**config.mk**
```make
export PLATFORM = ihp-sg13g2
export DESIGN_NAME = piso_tx_flat
export DESIGN_NICKNAME = d
export VERILOG_FILES = /design/src/rtl/piso_pkg.sv /design/src/rtl/piso_tx_if.sv /design/src/rtl/piso_lane.sv /design/src/rtl/piso_tx.sv /design/src/flat_wrapper.sv
export SDC_FILE = /design/constraint.sdc
export NUM_CORES = 1
export LEC_CHECK = 0
export BUFFER_PORTS_ARGS = -buffer_cell sg13g2_buf_2
export CORE_MARGIN = 24
export CORE_UTILIZATION = 25
export DETAILED_ROUTE_END_ITERATION = 8
export PLACE_DENSITY = 0.4
export SYNTH_ARGS = -nofsm -noshare
export SYNTH_HDL_FRONTEND = slang
export SYNTH_HIERARCHICAL = 1
export SYNTH_SLANG_ARGS = --single-unit
```
**constraint.sdc**
```tcl
create_clock -name clk -period 1.3 [get_ports clk]
set_input_delay 0.065 -clock clk [delete_from_list [all_inputs] [get_ports clk]]
set_output_delay 0.065 -clock clk [all_outputs]
set_load 0.005 [all_outputs]
```
**src/rtl/piso_pkg.sv**
```systemverilog
// Shared types and parameter limits for the parallel-in serial-out transmitter.
package piso_pkg;

    typedef enum logic {
        IDLE  = 1'b0,
        SHIFT = 1'b1
    } state_t;

    localparam int unsigned WIDTH_MIN = 2;
    localparam int unsigned WIDTH_MAX = 64;
    localparam int unsigned LANES_MIN = 1;
    localparam int unsigned LANES_MAX = 8;

endpackage

```
**src/rtl/piso_tx_if.sv**
```systemverilog
// Word handshake plus serial line bundle between a word source and piso_tx.
interface piso_tx_if #(
    parameter int unsigned WIDTH = 16,
    parameter int unsigned LANES = 1
);
    logic                     in_valid;
    logic                     in_ready;
    logic [WIDTH*LANES-1:0]   in_data;
    logic [LANES-1:0]         ser_data;
    logic                     ser_frame;
    logic                     ser_active;
    logic                     word_done;

    modport master (
        output in_valid, in_data,
        input  in_ready, ser_data, ser_frame, ser_active, word_done
    );

    modport slave (
        input  in_valid, in_data,
        output in_ready, ser_data, ser_frame, ser_active, word_done
    );
endinterface

```
**src/rtl/piso_lane.sv**
```systemverilog
// One serial lane: WIDTH-bit shift register with a registered line output.
module piso_lane #(
    parameter int unsigned WIDTH     = 16,
    parameter bit          MSB_FIRST = 1'b1,
    parameter bit          IDLE_BIT  = 1'b0
) (
    input  logic             clk,
    input  logic             rst,
    input  logic             load,
    input  logic             shift,
    input  logic [WIDTH-1:0] data,
    output logic             bit_out
);

    logic [WIDTH-1:0] sr;

    // bit_out is loaded one position ahead of sr so the line stays registered
    always_ff @(posedge clk or posedge rst) begin
        if (rst) begin
            sr      <= '0;
            bit_out <= IDLE_BIT;
        end else if (load) begin
            sr      <= data;
            bit_out <= MSB_FIRST ? data[WIDTH-1] : data[0];
        end else if (shift) begin
            sr      <= MSB_FIRST ? {sr[WIDTH-2:0], 1'b0} : {1'b0, sr[WIDTH-1:1]};
            bit_out <= MSB_FIRST ? sr[WIDTH-2] : sr[1];
        end else begin
            bit_out <= IDLE_BIT;
        end
    end

endmodule

```
**src/rtl/piso_tx.sv**
```systemverilog
// Multi-lane parallel-in serial-out transmitter: shared FSM, bit counter and handshake.
module piso_tx
    import piso_pkg::*;
#(
    parameter int unsigned WIDTH     = 16,
    parameter int unsigned LANES     = 1,
    parameter bit          MSB_FIRST = 1'b1,
    parameter bit          IDLE_BIT  = 1'b0
) (
    input  logic       clk,
    input  logic       rst,
    piso_tx_if.slave   bus
);

    localparam int unsigned     CNT_W   = $clog2(WIDTH);
    localparam logic [CNT_W-1:0] LAST    = CNT_W'(WIDTH - 1);
    localparam logic [CNT_W-1:0] LAST_M1 = CNT_W'(WIDTH - 2);

    if (WIDTH < WIDTH_MIN || WIDTH > WIDTH_MAX || LANES < LANES_MIN || LANES > LANES_MAX) begin : g_param_err
        $error("piso_tx: WIDTH or LANES out of range");
    end

    state_t           state;
    logic [CNT_W-1:0] cnt;
    logic             last_bit;
    logic             xfer;
    logic             shift;
    logic             frame_q;
    logic             active_q;
    logic             done_q;
    logic [LANES-1:0] ser;

    assign last_bit     = (state == SHIFT) && (cnt == LAST);
    assign bus.in_ready = (state == IDLE) || last_bit;
    assign xfer         = bus.in_valid && bus.in_ready;
    assign shift        = (state == SHIFT) && !last_bit;

    // FSM, counter and registered frame/active/done flags
    always_ff @(posedge clk or posedge rst) begin
        if (rst) begin
            state    <= IDLE;
            cnt      <= '0;
            frame_q  <= 1'b0;
            active_q <= 1'b0;
            done_q   <= 1'b0;
        end else begin
            frame_q <= 1'b0;
            done_q  <= 1'b0;
            if (state == IDLE) begin
                if (xfer) begin
                    state    <= SHIFT;
                    cnt      <= '0;
                    frame_q  <= 1'b1;
                    active_q <= 1'b1;
                end
            end else if (last_bit) begin
                cnt <= '0;
                if (xfer) begin
                    frame_q <= 1'b1;
                end else begin
                    state    <= IDLE;
                    active_q <= 1'b0;
                end
            end else begin
                cnt    <= cnt + CNT_W'(1);
                done_q <= (cnt == LAST_M1);
            end
        end
    end

    for (genvar i = 0; i < LANES; i++) begin : g_lane
        piso_lane #(
            .WIDTH     (WIDTH),
            .MSB_FIRST (MSB_FIRST),
            .IDLE_BIT  (IDLE_BIT)
        ) u_lane (
            .clk     (clk),
            .rst     (rst),
            .load    (xfer),
            .shift   (shift),
            .data    (bus.in_data[WIDTH*i +: WIDTH]),
            .bit_out (ser[i])
        );
    end

    assign bus.ser_data   = ser;
    assign bus.ser_frame  = frame_q;
    assign bus.ser_active = active_q;
    assign bus.word_done  = done_q;

    a_cnt_range: assert property (@(posedge clk) disable iff (rst) cnt <= LAST);

endmodule

```
**src/flat_wrapper.sv**
```systemverilog
// flat-port wrapper written by rule: the top's interface ports become plain ports
module piso_tx_flat import piso_pkg::*;
#(
    parameter int unsigned WIDTH     = 16,
    parameter int unsigned LANES     = 1,
    parameter bit          MSB_FIRST = 1'b1,
    parameter bit          IDLE_BIT  = 1'b0
)
  (clk, rst, bus_in_valid, bus_in_data, bus_in_ready, bus_ser_data, bus_ser_frame, bus_ser_active, bus_word_done);
  piso_tx_if #(.WIDTH(WIDTH), .LANES(LANES)) bus_i ();
  input  logic clk;
  input  logic rst;
  input wire logic [$bits(bus_i.in_valid)-1:0] bus_in_valid;
  input wire logic [$bits(bus_i.in_data)-1:0] bus_in_data;
  output wire logic [$bits(bus_i.in_ready)-1:0] bus_in_ready;
  output wire logic [$bits(bus_i.ser_data)-1:0] bus_ser_data;
  output wire logic [$bits(bus_i.ser_frame)-1:0] bus_ser_frame;
  output wire logic [$bits(bus_i.ser_active)-1:0] bus_ser_active;
  output wire logic [$bits(bus_i.word_done)-1:0] bus_word_done;
  assign bus_i.in_valid = bus_in_valid;
  assign bus_i.in_data = bus_in_data;
  assign bus_in_ready = bus_i.in_ready;
  assign bus_ser_data = bus_i.ser_data;
  assign bus_ser_frame = bus_i.ser_frame;
  assign bus_ser_active = bus_i.ser_active;
  assign bus_word_done = bus_i.word_done;
  piso_tx #(.WIDTH(WIDTH), .LANES(LANES), .MSB_FIRST(MSB_FIRST), .IDLE_BIT(IDLE_BIT)) u_core (.clk(clk), .rst(rst), .bus(bus_i));
endmodule
```
==> metrics.txt, run 1 <==
yosys warns=5; Post-Syn Nets=108; CTS root buf=buf_4; Flop pwr share=0.644; clock power share=0.135; fin. max-slew vios=0; Fill cells=546; Worst Skew=3.13 ps; Startpoint Class=flop; Syn Area/Cell=23.6 um2; drt initial violations=29; Vias=727; Cell Area, Synth=2100 um2; remaining antenna violation count=0; GPL Wtd Cong=0.482; max incr delay on CP=240 ps; Resized Gates After CTS=0; drt wl/cell=28.2 um; H-tree depth=2; Crit Path Max Fanout=7; status=complete, no violations; Post-Place Cell Area=2250 um2; Die Y=140 um; kind of critical path=reg -> reg; die area=19500 um2; max-fanout violation count=0; DP HPWL=2.70 mm; Setup WS pre-CTS=87.9 ps; Area Growth Syn to Fin=11.2%; Total Routing Usage GR=0.0257; Worst setup EP type=flop; register area share after synthesis=0.561; Final period util=0.916; initial antenna violation count=0; Seq cells post-synth=24; Slew @ Worst Pin=230 ps; Ports=24; Net Sw Frac=0.194; # Taps=0; Finished Cell Area=2330 um2; Num CTS Buffers=5; HP Class=in -> reg; drc violations=0; Logic pwr share=0.221; final-report setup violation count=0; IO buf count=23; FMAX=840 MHz; Crit-path slowest cell=dfrbpq_1; R2R Setup Slk=110 ps; worst-case clock buffer depth=2; vias in the first global route=802; WL final=3.47 mm; delay-heaviest family, CP=multiplexers; first-pass GRT wire length=5.23 mm; Yosys cell types=19; Ant. Diodes=0; Initial Utilization=0.265; Skew-Pair Late Insertion Delay=190 ps; Slew HR=0.908; switching pwr=435 uW; WL Metal3=1.58 mm; worst path cell trace=nand3_1 -> o21ai_1 -> inv_1 -> buf_1 -> mux2_2 -> mux2_1; WP buf/inv=2; Metal4 WL post-DR=5 um; Core Footprint=7930 um2; most frequent cells in the layout=buf_2 (24), dfrbpq_1 (24), mux2_1 (22); Peak VDD IR=6.43 mV; Crit path required time=1380 ps; die width=140 um; WP data arrival=1270 ps; Period minus WS final=1190 ps; hold bufs inserted after CTS=0; highest routed layer=Metal4; cell-internal power=1800 uW; MaxCap Viol Count=0; row cnt=23; largest net degree at the start of global routing=9; min setup slack post-route=109 ps; Util after Layout=0.294; LEAKAGE=0.358 uW; drt first pass iters=4; grt ovf=0; vias per inst=5.91; count of final hold-check violations=0; proportion of layout cells with a drive suffix above 1=0.293; Clock transition at path regs=50 ps; Nets=144; CTS tree=done; Mapped Cells=89; CTS Sinks=24; PD cells=958 nW/um2; Metal2 WL=1.89 mm; Final TNS setup=0 ps
[sequential cells by signal (all words and copies together), names as in the netlist]
signal and flops:
u_core/g_lane.u_lane/sr 15, u_core/cnt 4, u_core/bus.ser_active 1, u_core/bus.ser_frame 1
u_core/bus.word_done 1, u_core/g_lane.u_lane/bit_out 1, u_core/state 1
[per-layer routing]
metal	GRT usage	vias to the layer above
Metal1	-	402
Metal2	0.0623	323
Metal3	0.0427	2
Metal4	0	0
Metal5	0	-
[final cells by class]
class	instances	area, um2	area share
inverter	6	32.7	0.0140
multi-input combinational	55	769	0.330
clock buffer	5	72.6	0.0311
sequential	24	1180	0.504
timing repair buffer	33	283	0.121
[synthesized netlist by cell type]
cell type | number | area [um2]
or3_2 | 1 | 14.5
buf_4 | 2 | 29.0
nand4_1 | 1 | 10.9
mux2_1 | 22 | 399
buf_16 | 2 | 90.7
o21ai_1 | 7 | 63.5
nor2_1 | 2 | 14.5
a21o_1 | 1 | 12.7
nand3_1 | 1 | 9.07
nand2b_1 | 2 | 18.1
dfrbpq_1 | 24 | 1180
and4_1 | 1 | 14.5
and2_1 | 1 | 9.07
mux2_2 | 6 | 120
nor2b_1 | 1 | 9.07
inv_1 | 6 | 32.7
nand2_1 | 5 | 36.3
a21oi_1 | 3 | 27.2
nor4_1 | 1 | 10.9
[kinds of logic (layout without fill, tap and decap cells)]
group / after synthesis / in the layout / share of synthesized area
mux: 28 / 28 / 0.247
simple gates: 16 / 16 / 0.0701
flops: 24 / 24 / 0.561
compound gates: 11 / 11 / 0.0493
buf+inv: 10 / 44 / 0.0727
[worst register-to-register path, stage by stage (launching register included)]
cell and delay, ps:
dfrbpq_1 240, nand3_1 130, o21ai_1 170, inv_1 90, buf_1 170, mux2_2 180, mux2_1 110
[through the flow]
step	hold WS, ps	power [uW]	instances
2_1_floorplan	162	1870	89
3_3_place_gp	234	1950	117
3_5_place_dp	235	1950	117
4_1_cts	24.1	2260	122
5_1_grt	29.0	2360	123
6_report	29.4	2240	123
[final timing paths]
kind                            cells after the start                                          to                              start
max in group asynchronous                           3  u_core/g_lane[0].u_lane/sr[10]$_DFFE_PP0P_                                rst
min in group asynchronous                           2   u_core/g_lane[0].u_lane/sr[6]$_DFFE_PP0P_                                rst
worst min-delay path                                3   u_core/g_lane[0].u_lane/bit_out$_DFF_PP0_                    bus_in_data[15]
worst max register to register                      6  u_core/g_lane[0].u_lane/sr[14]$_DFFE_PP0P_          u_core/cnt[1]$_DFFE_PP0P_
worst min register to register                      2           u_core/bus.ser_active$_DFFE_PP0P_  u_core/bus.ser_active$_DFFE_PP0P_
worst max-delay path                                6  u_core/g_lane[0].u_lane/sr[14]$_DFFE_PP0P_          u_core/cnt[1]$_DFFE_PP0P_
[power groups by stage]
stage | sequential, uW | combinational, uW | clock [uW]
after CTS | 1440 | 501 | 314
after global routing | 1460 | 553 | 341
final | 1440 | 493 | 301
after floorplan | 1430 | 445 | 0
after global placement | 1460 | 492 | 0
after detailed placement | 1460 | 495 | 0
[what timing repair did]
item,4_1_cts,5_1_grt
setup buffers,0,1
hold endpoints to repair,0,0
endpoints found under the setup margin,0,7
Note: power is estimated with default switching activity, not from simulation.
==> run 2, diff against run 1 <==
--- a/config.mk
+++ b/config.mk
@@ -9,7 +9,6 @@
 export CORE_MARGIN = 24
 export CORE_UTILIZATION = 25
 export DETAILED_ROUTE_END_ITERATION = 8
-export PLACE_DENSITY = 0.4
 export SYNTH_ARGS = -nofsm -noshare
 export SYNTH_HDL_FRONTEND = slang
 export SYNTH_HIERARCHICAL = 1
==> metrics.txt, run 2 (synthesized netlist as in run 1, its figures left out) <==
# Taps=0; FMAX=853 MHz; HP Class=in -> reg; Initial Utilization=0.265; highest routed layer=Metal4; Crit Path Max Fanout=8; DP HPWL=2.87 mm; Setup Fix Bufs, Post-CTS=0; largest net degree at the start of global routing=9; Final TNS setup=0 ps; drt wl/cell=29.3 um; GPL Wtd Cong=0.485; Die Y=140 um; Vias=732; Metal4 WL post-DR=71 um; Pwr Total=2250 uW; row cnt=23; first-pass GRT wire length=5.50 mm; H-tree depth=2; largest reg by FF count=u_core/g_lane.u_lane/sr; vias per inst=6.00; CTS tree=done; RSZ-0062 raised after global routing=no; CTS root buf=buf_4; Area Growth Syn to Fin=11.2%; Period minus WS final=1170 ps; IO buf count=23; LEAKAGE=0.360 uW; Final period util=0.902; CTS Sinks=24; Startpoint Class=flop; Clock transition at path regs=50 ps; Slew @ Worst Pin=236 ps; vias in the first global route=798; Num CTS Buffers=5; max reg flops=15; crit path from=u_core/cnt[1]$_DFFE_PP0P_; Worst Skew=5.34 ps; Skew-Pair Late Insertion Delay=190 ps; Worst setup EP type=flop; most frequent cells in the layout=buf_2 (24), dfrbpq_1 (24), mux2_1 (22); kind of critical path=reg -> reg; Crit path required time=1370 ps; WP data arrival=1240 ps; Slew HR=0.906; worst-case clock buffer depth=2; status=complete, no violations; drt first pass iters=4; hold path start=bus_in_data[15]; initial antenna violation count=0; drt initial violations=31; MaxCap Viol Count=0; Ports=24; remaining antenna violation count=0; Total Routing Usage GR=0.0269; fin. max-slew vios=0; Core Footprint=7930 um2; Peak VDD IR=3.98 mV; Fill cells=533; WL final=3.57 mm; drc violations=0; PD cells=964 nW/um2; WL Metal3=1.72 mm; grt ovf=0; max-fanout violation count=0; area of the multi-input gates=769 um2; Setup WS pre-CTS=128 ps; final-report setup violation count=0; count of final hold-check violations=0; FF/Latch Area=1180 um2; Resized Gates After CTS=0; min setup slack post-route=128 ps; die width=140 um; hold bufs inserted after CTS=0; top flop regs=u_core/g_lane.u_lane/sr: 15 flops, u_core/cnt: 4 flops; r2r startpoint=u_core/cnt[1]$_DFFE_PP0P_; proportion of layout cells with a drive suffix above 1=0.303; Nets=143; die area=19500 um2; Ant. Diodes=0; Metal2 WL=1.77 mm
run 2: changes by cell type in the layout (fill, tap and decap cells not counted), sizes merged:
cell and delta:
buf -1
run 2: layout make-up:
| cell class | count | share of cell area |
|---|---|---|
| clock buffers | 5 | 0.0311 |
| inverters | 6 | 0.0140 |
| multi-input cells | 55 | 0.330 |
| flip-flops and latches | 24 | 0.504 |
| repair buffers | 32 | 0.121 |
run 2: worst paths after layout:
check | endpoint | cells after the start | slack (ps)
min in group asynchronous | u_core/g_lane[0].u_lane/sr[5]$_DFFE_PP0P_ | 2 | 120
worst max register to register | u_core/g_lane[0].u_lane/sr[6]$_DFFE_PP0P_ | 5 | 130
worst max-delay path | u_core/g_lane[0].u_lane/sr[6]$_DFFE_PP0P_ | 5 | 130
worst min register to register | u_core/bus.ser_active$_DFFE_PP0P_ | 2 | 290
worst min-delay path | u_core/g_lane[0].u_lane/bit_out$_DFF_PP0_ | 3 | 50
max in group asynchronous | u_core/g_lane[0].u_lane/sr[9]$_DFFE_PP0P_ | 3 | 880
run 2: critical path: stages (launching register included):
cell and delay [ps]:
dfrbpq_1 240, nand3_1 120, o21ai_1 140, and2_1 200, buf_4 170, mux2_1 180
run 2: routing by layer:
metal,GRT usage,up-vias
Metal3,0.0443,11
Metal5,0,-
Metal4,0,0
Metal2,0.0658,322
Metal1,-,399
run 2: power breakdown:
part	switching [uW]	internal, uW	total, uW
Clock	151	142	293
Sequential	99.2	1340	1440
Combinational	196	315	512
Total	446	1800	2250
run 2: per-stage QoR:
step | util | area (um2) | hold slack [ps] | instances
final | 0.294 | 2330 | 47.7 | 122
after CTS | 0.294 | 2330 | 42.2 | 122
after global placement | 0.285 | 2260 | 236 | 117
after floorplan | - | 2100 | 162 | 89
after global routing | 0.294 | 2330 | 39.0 | 122
after detailed placement | 0.285 | 2260 | 247 | 117
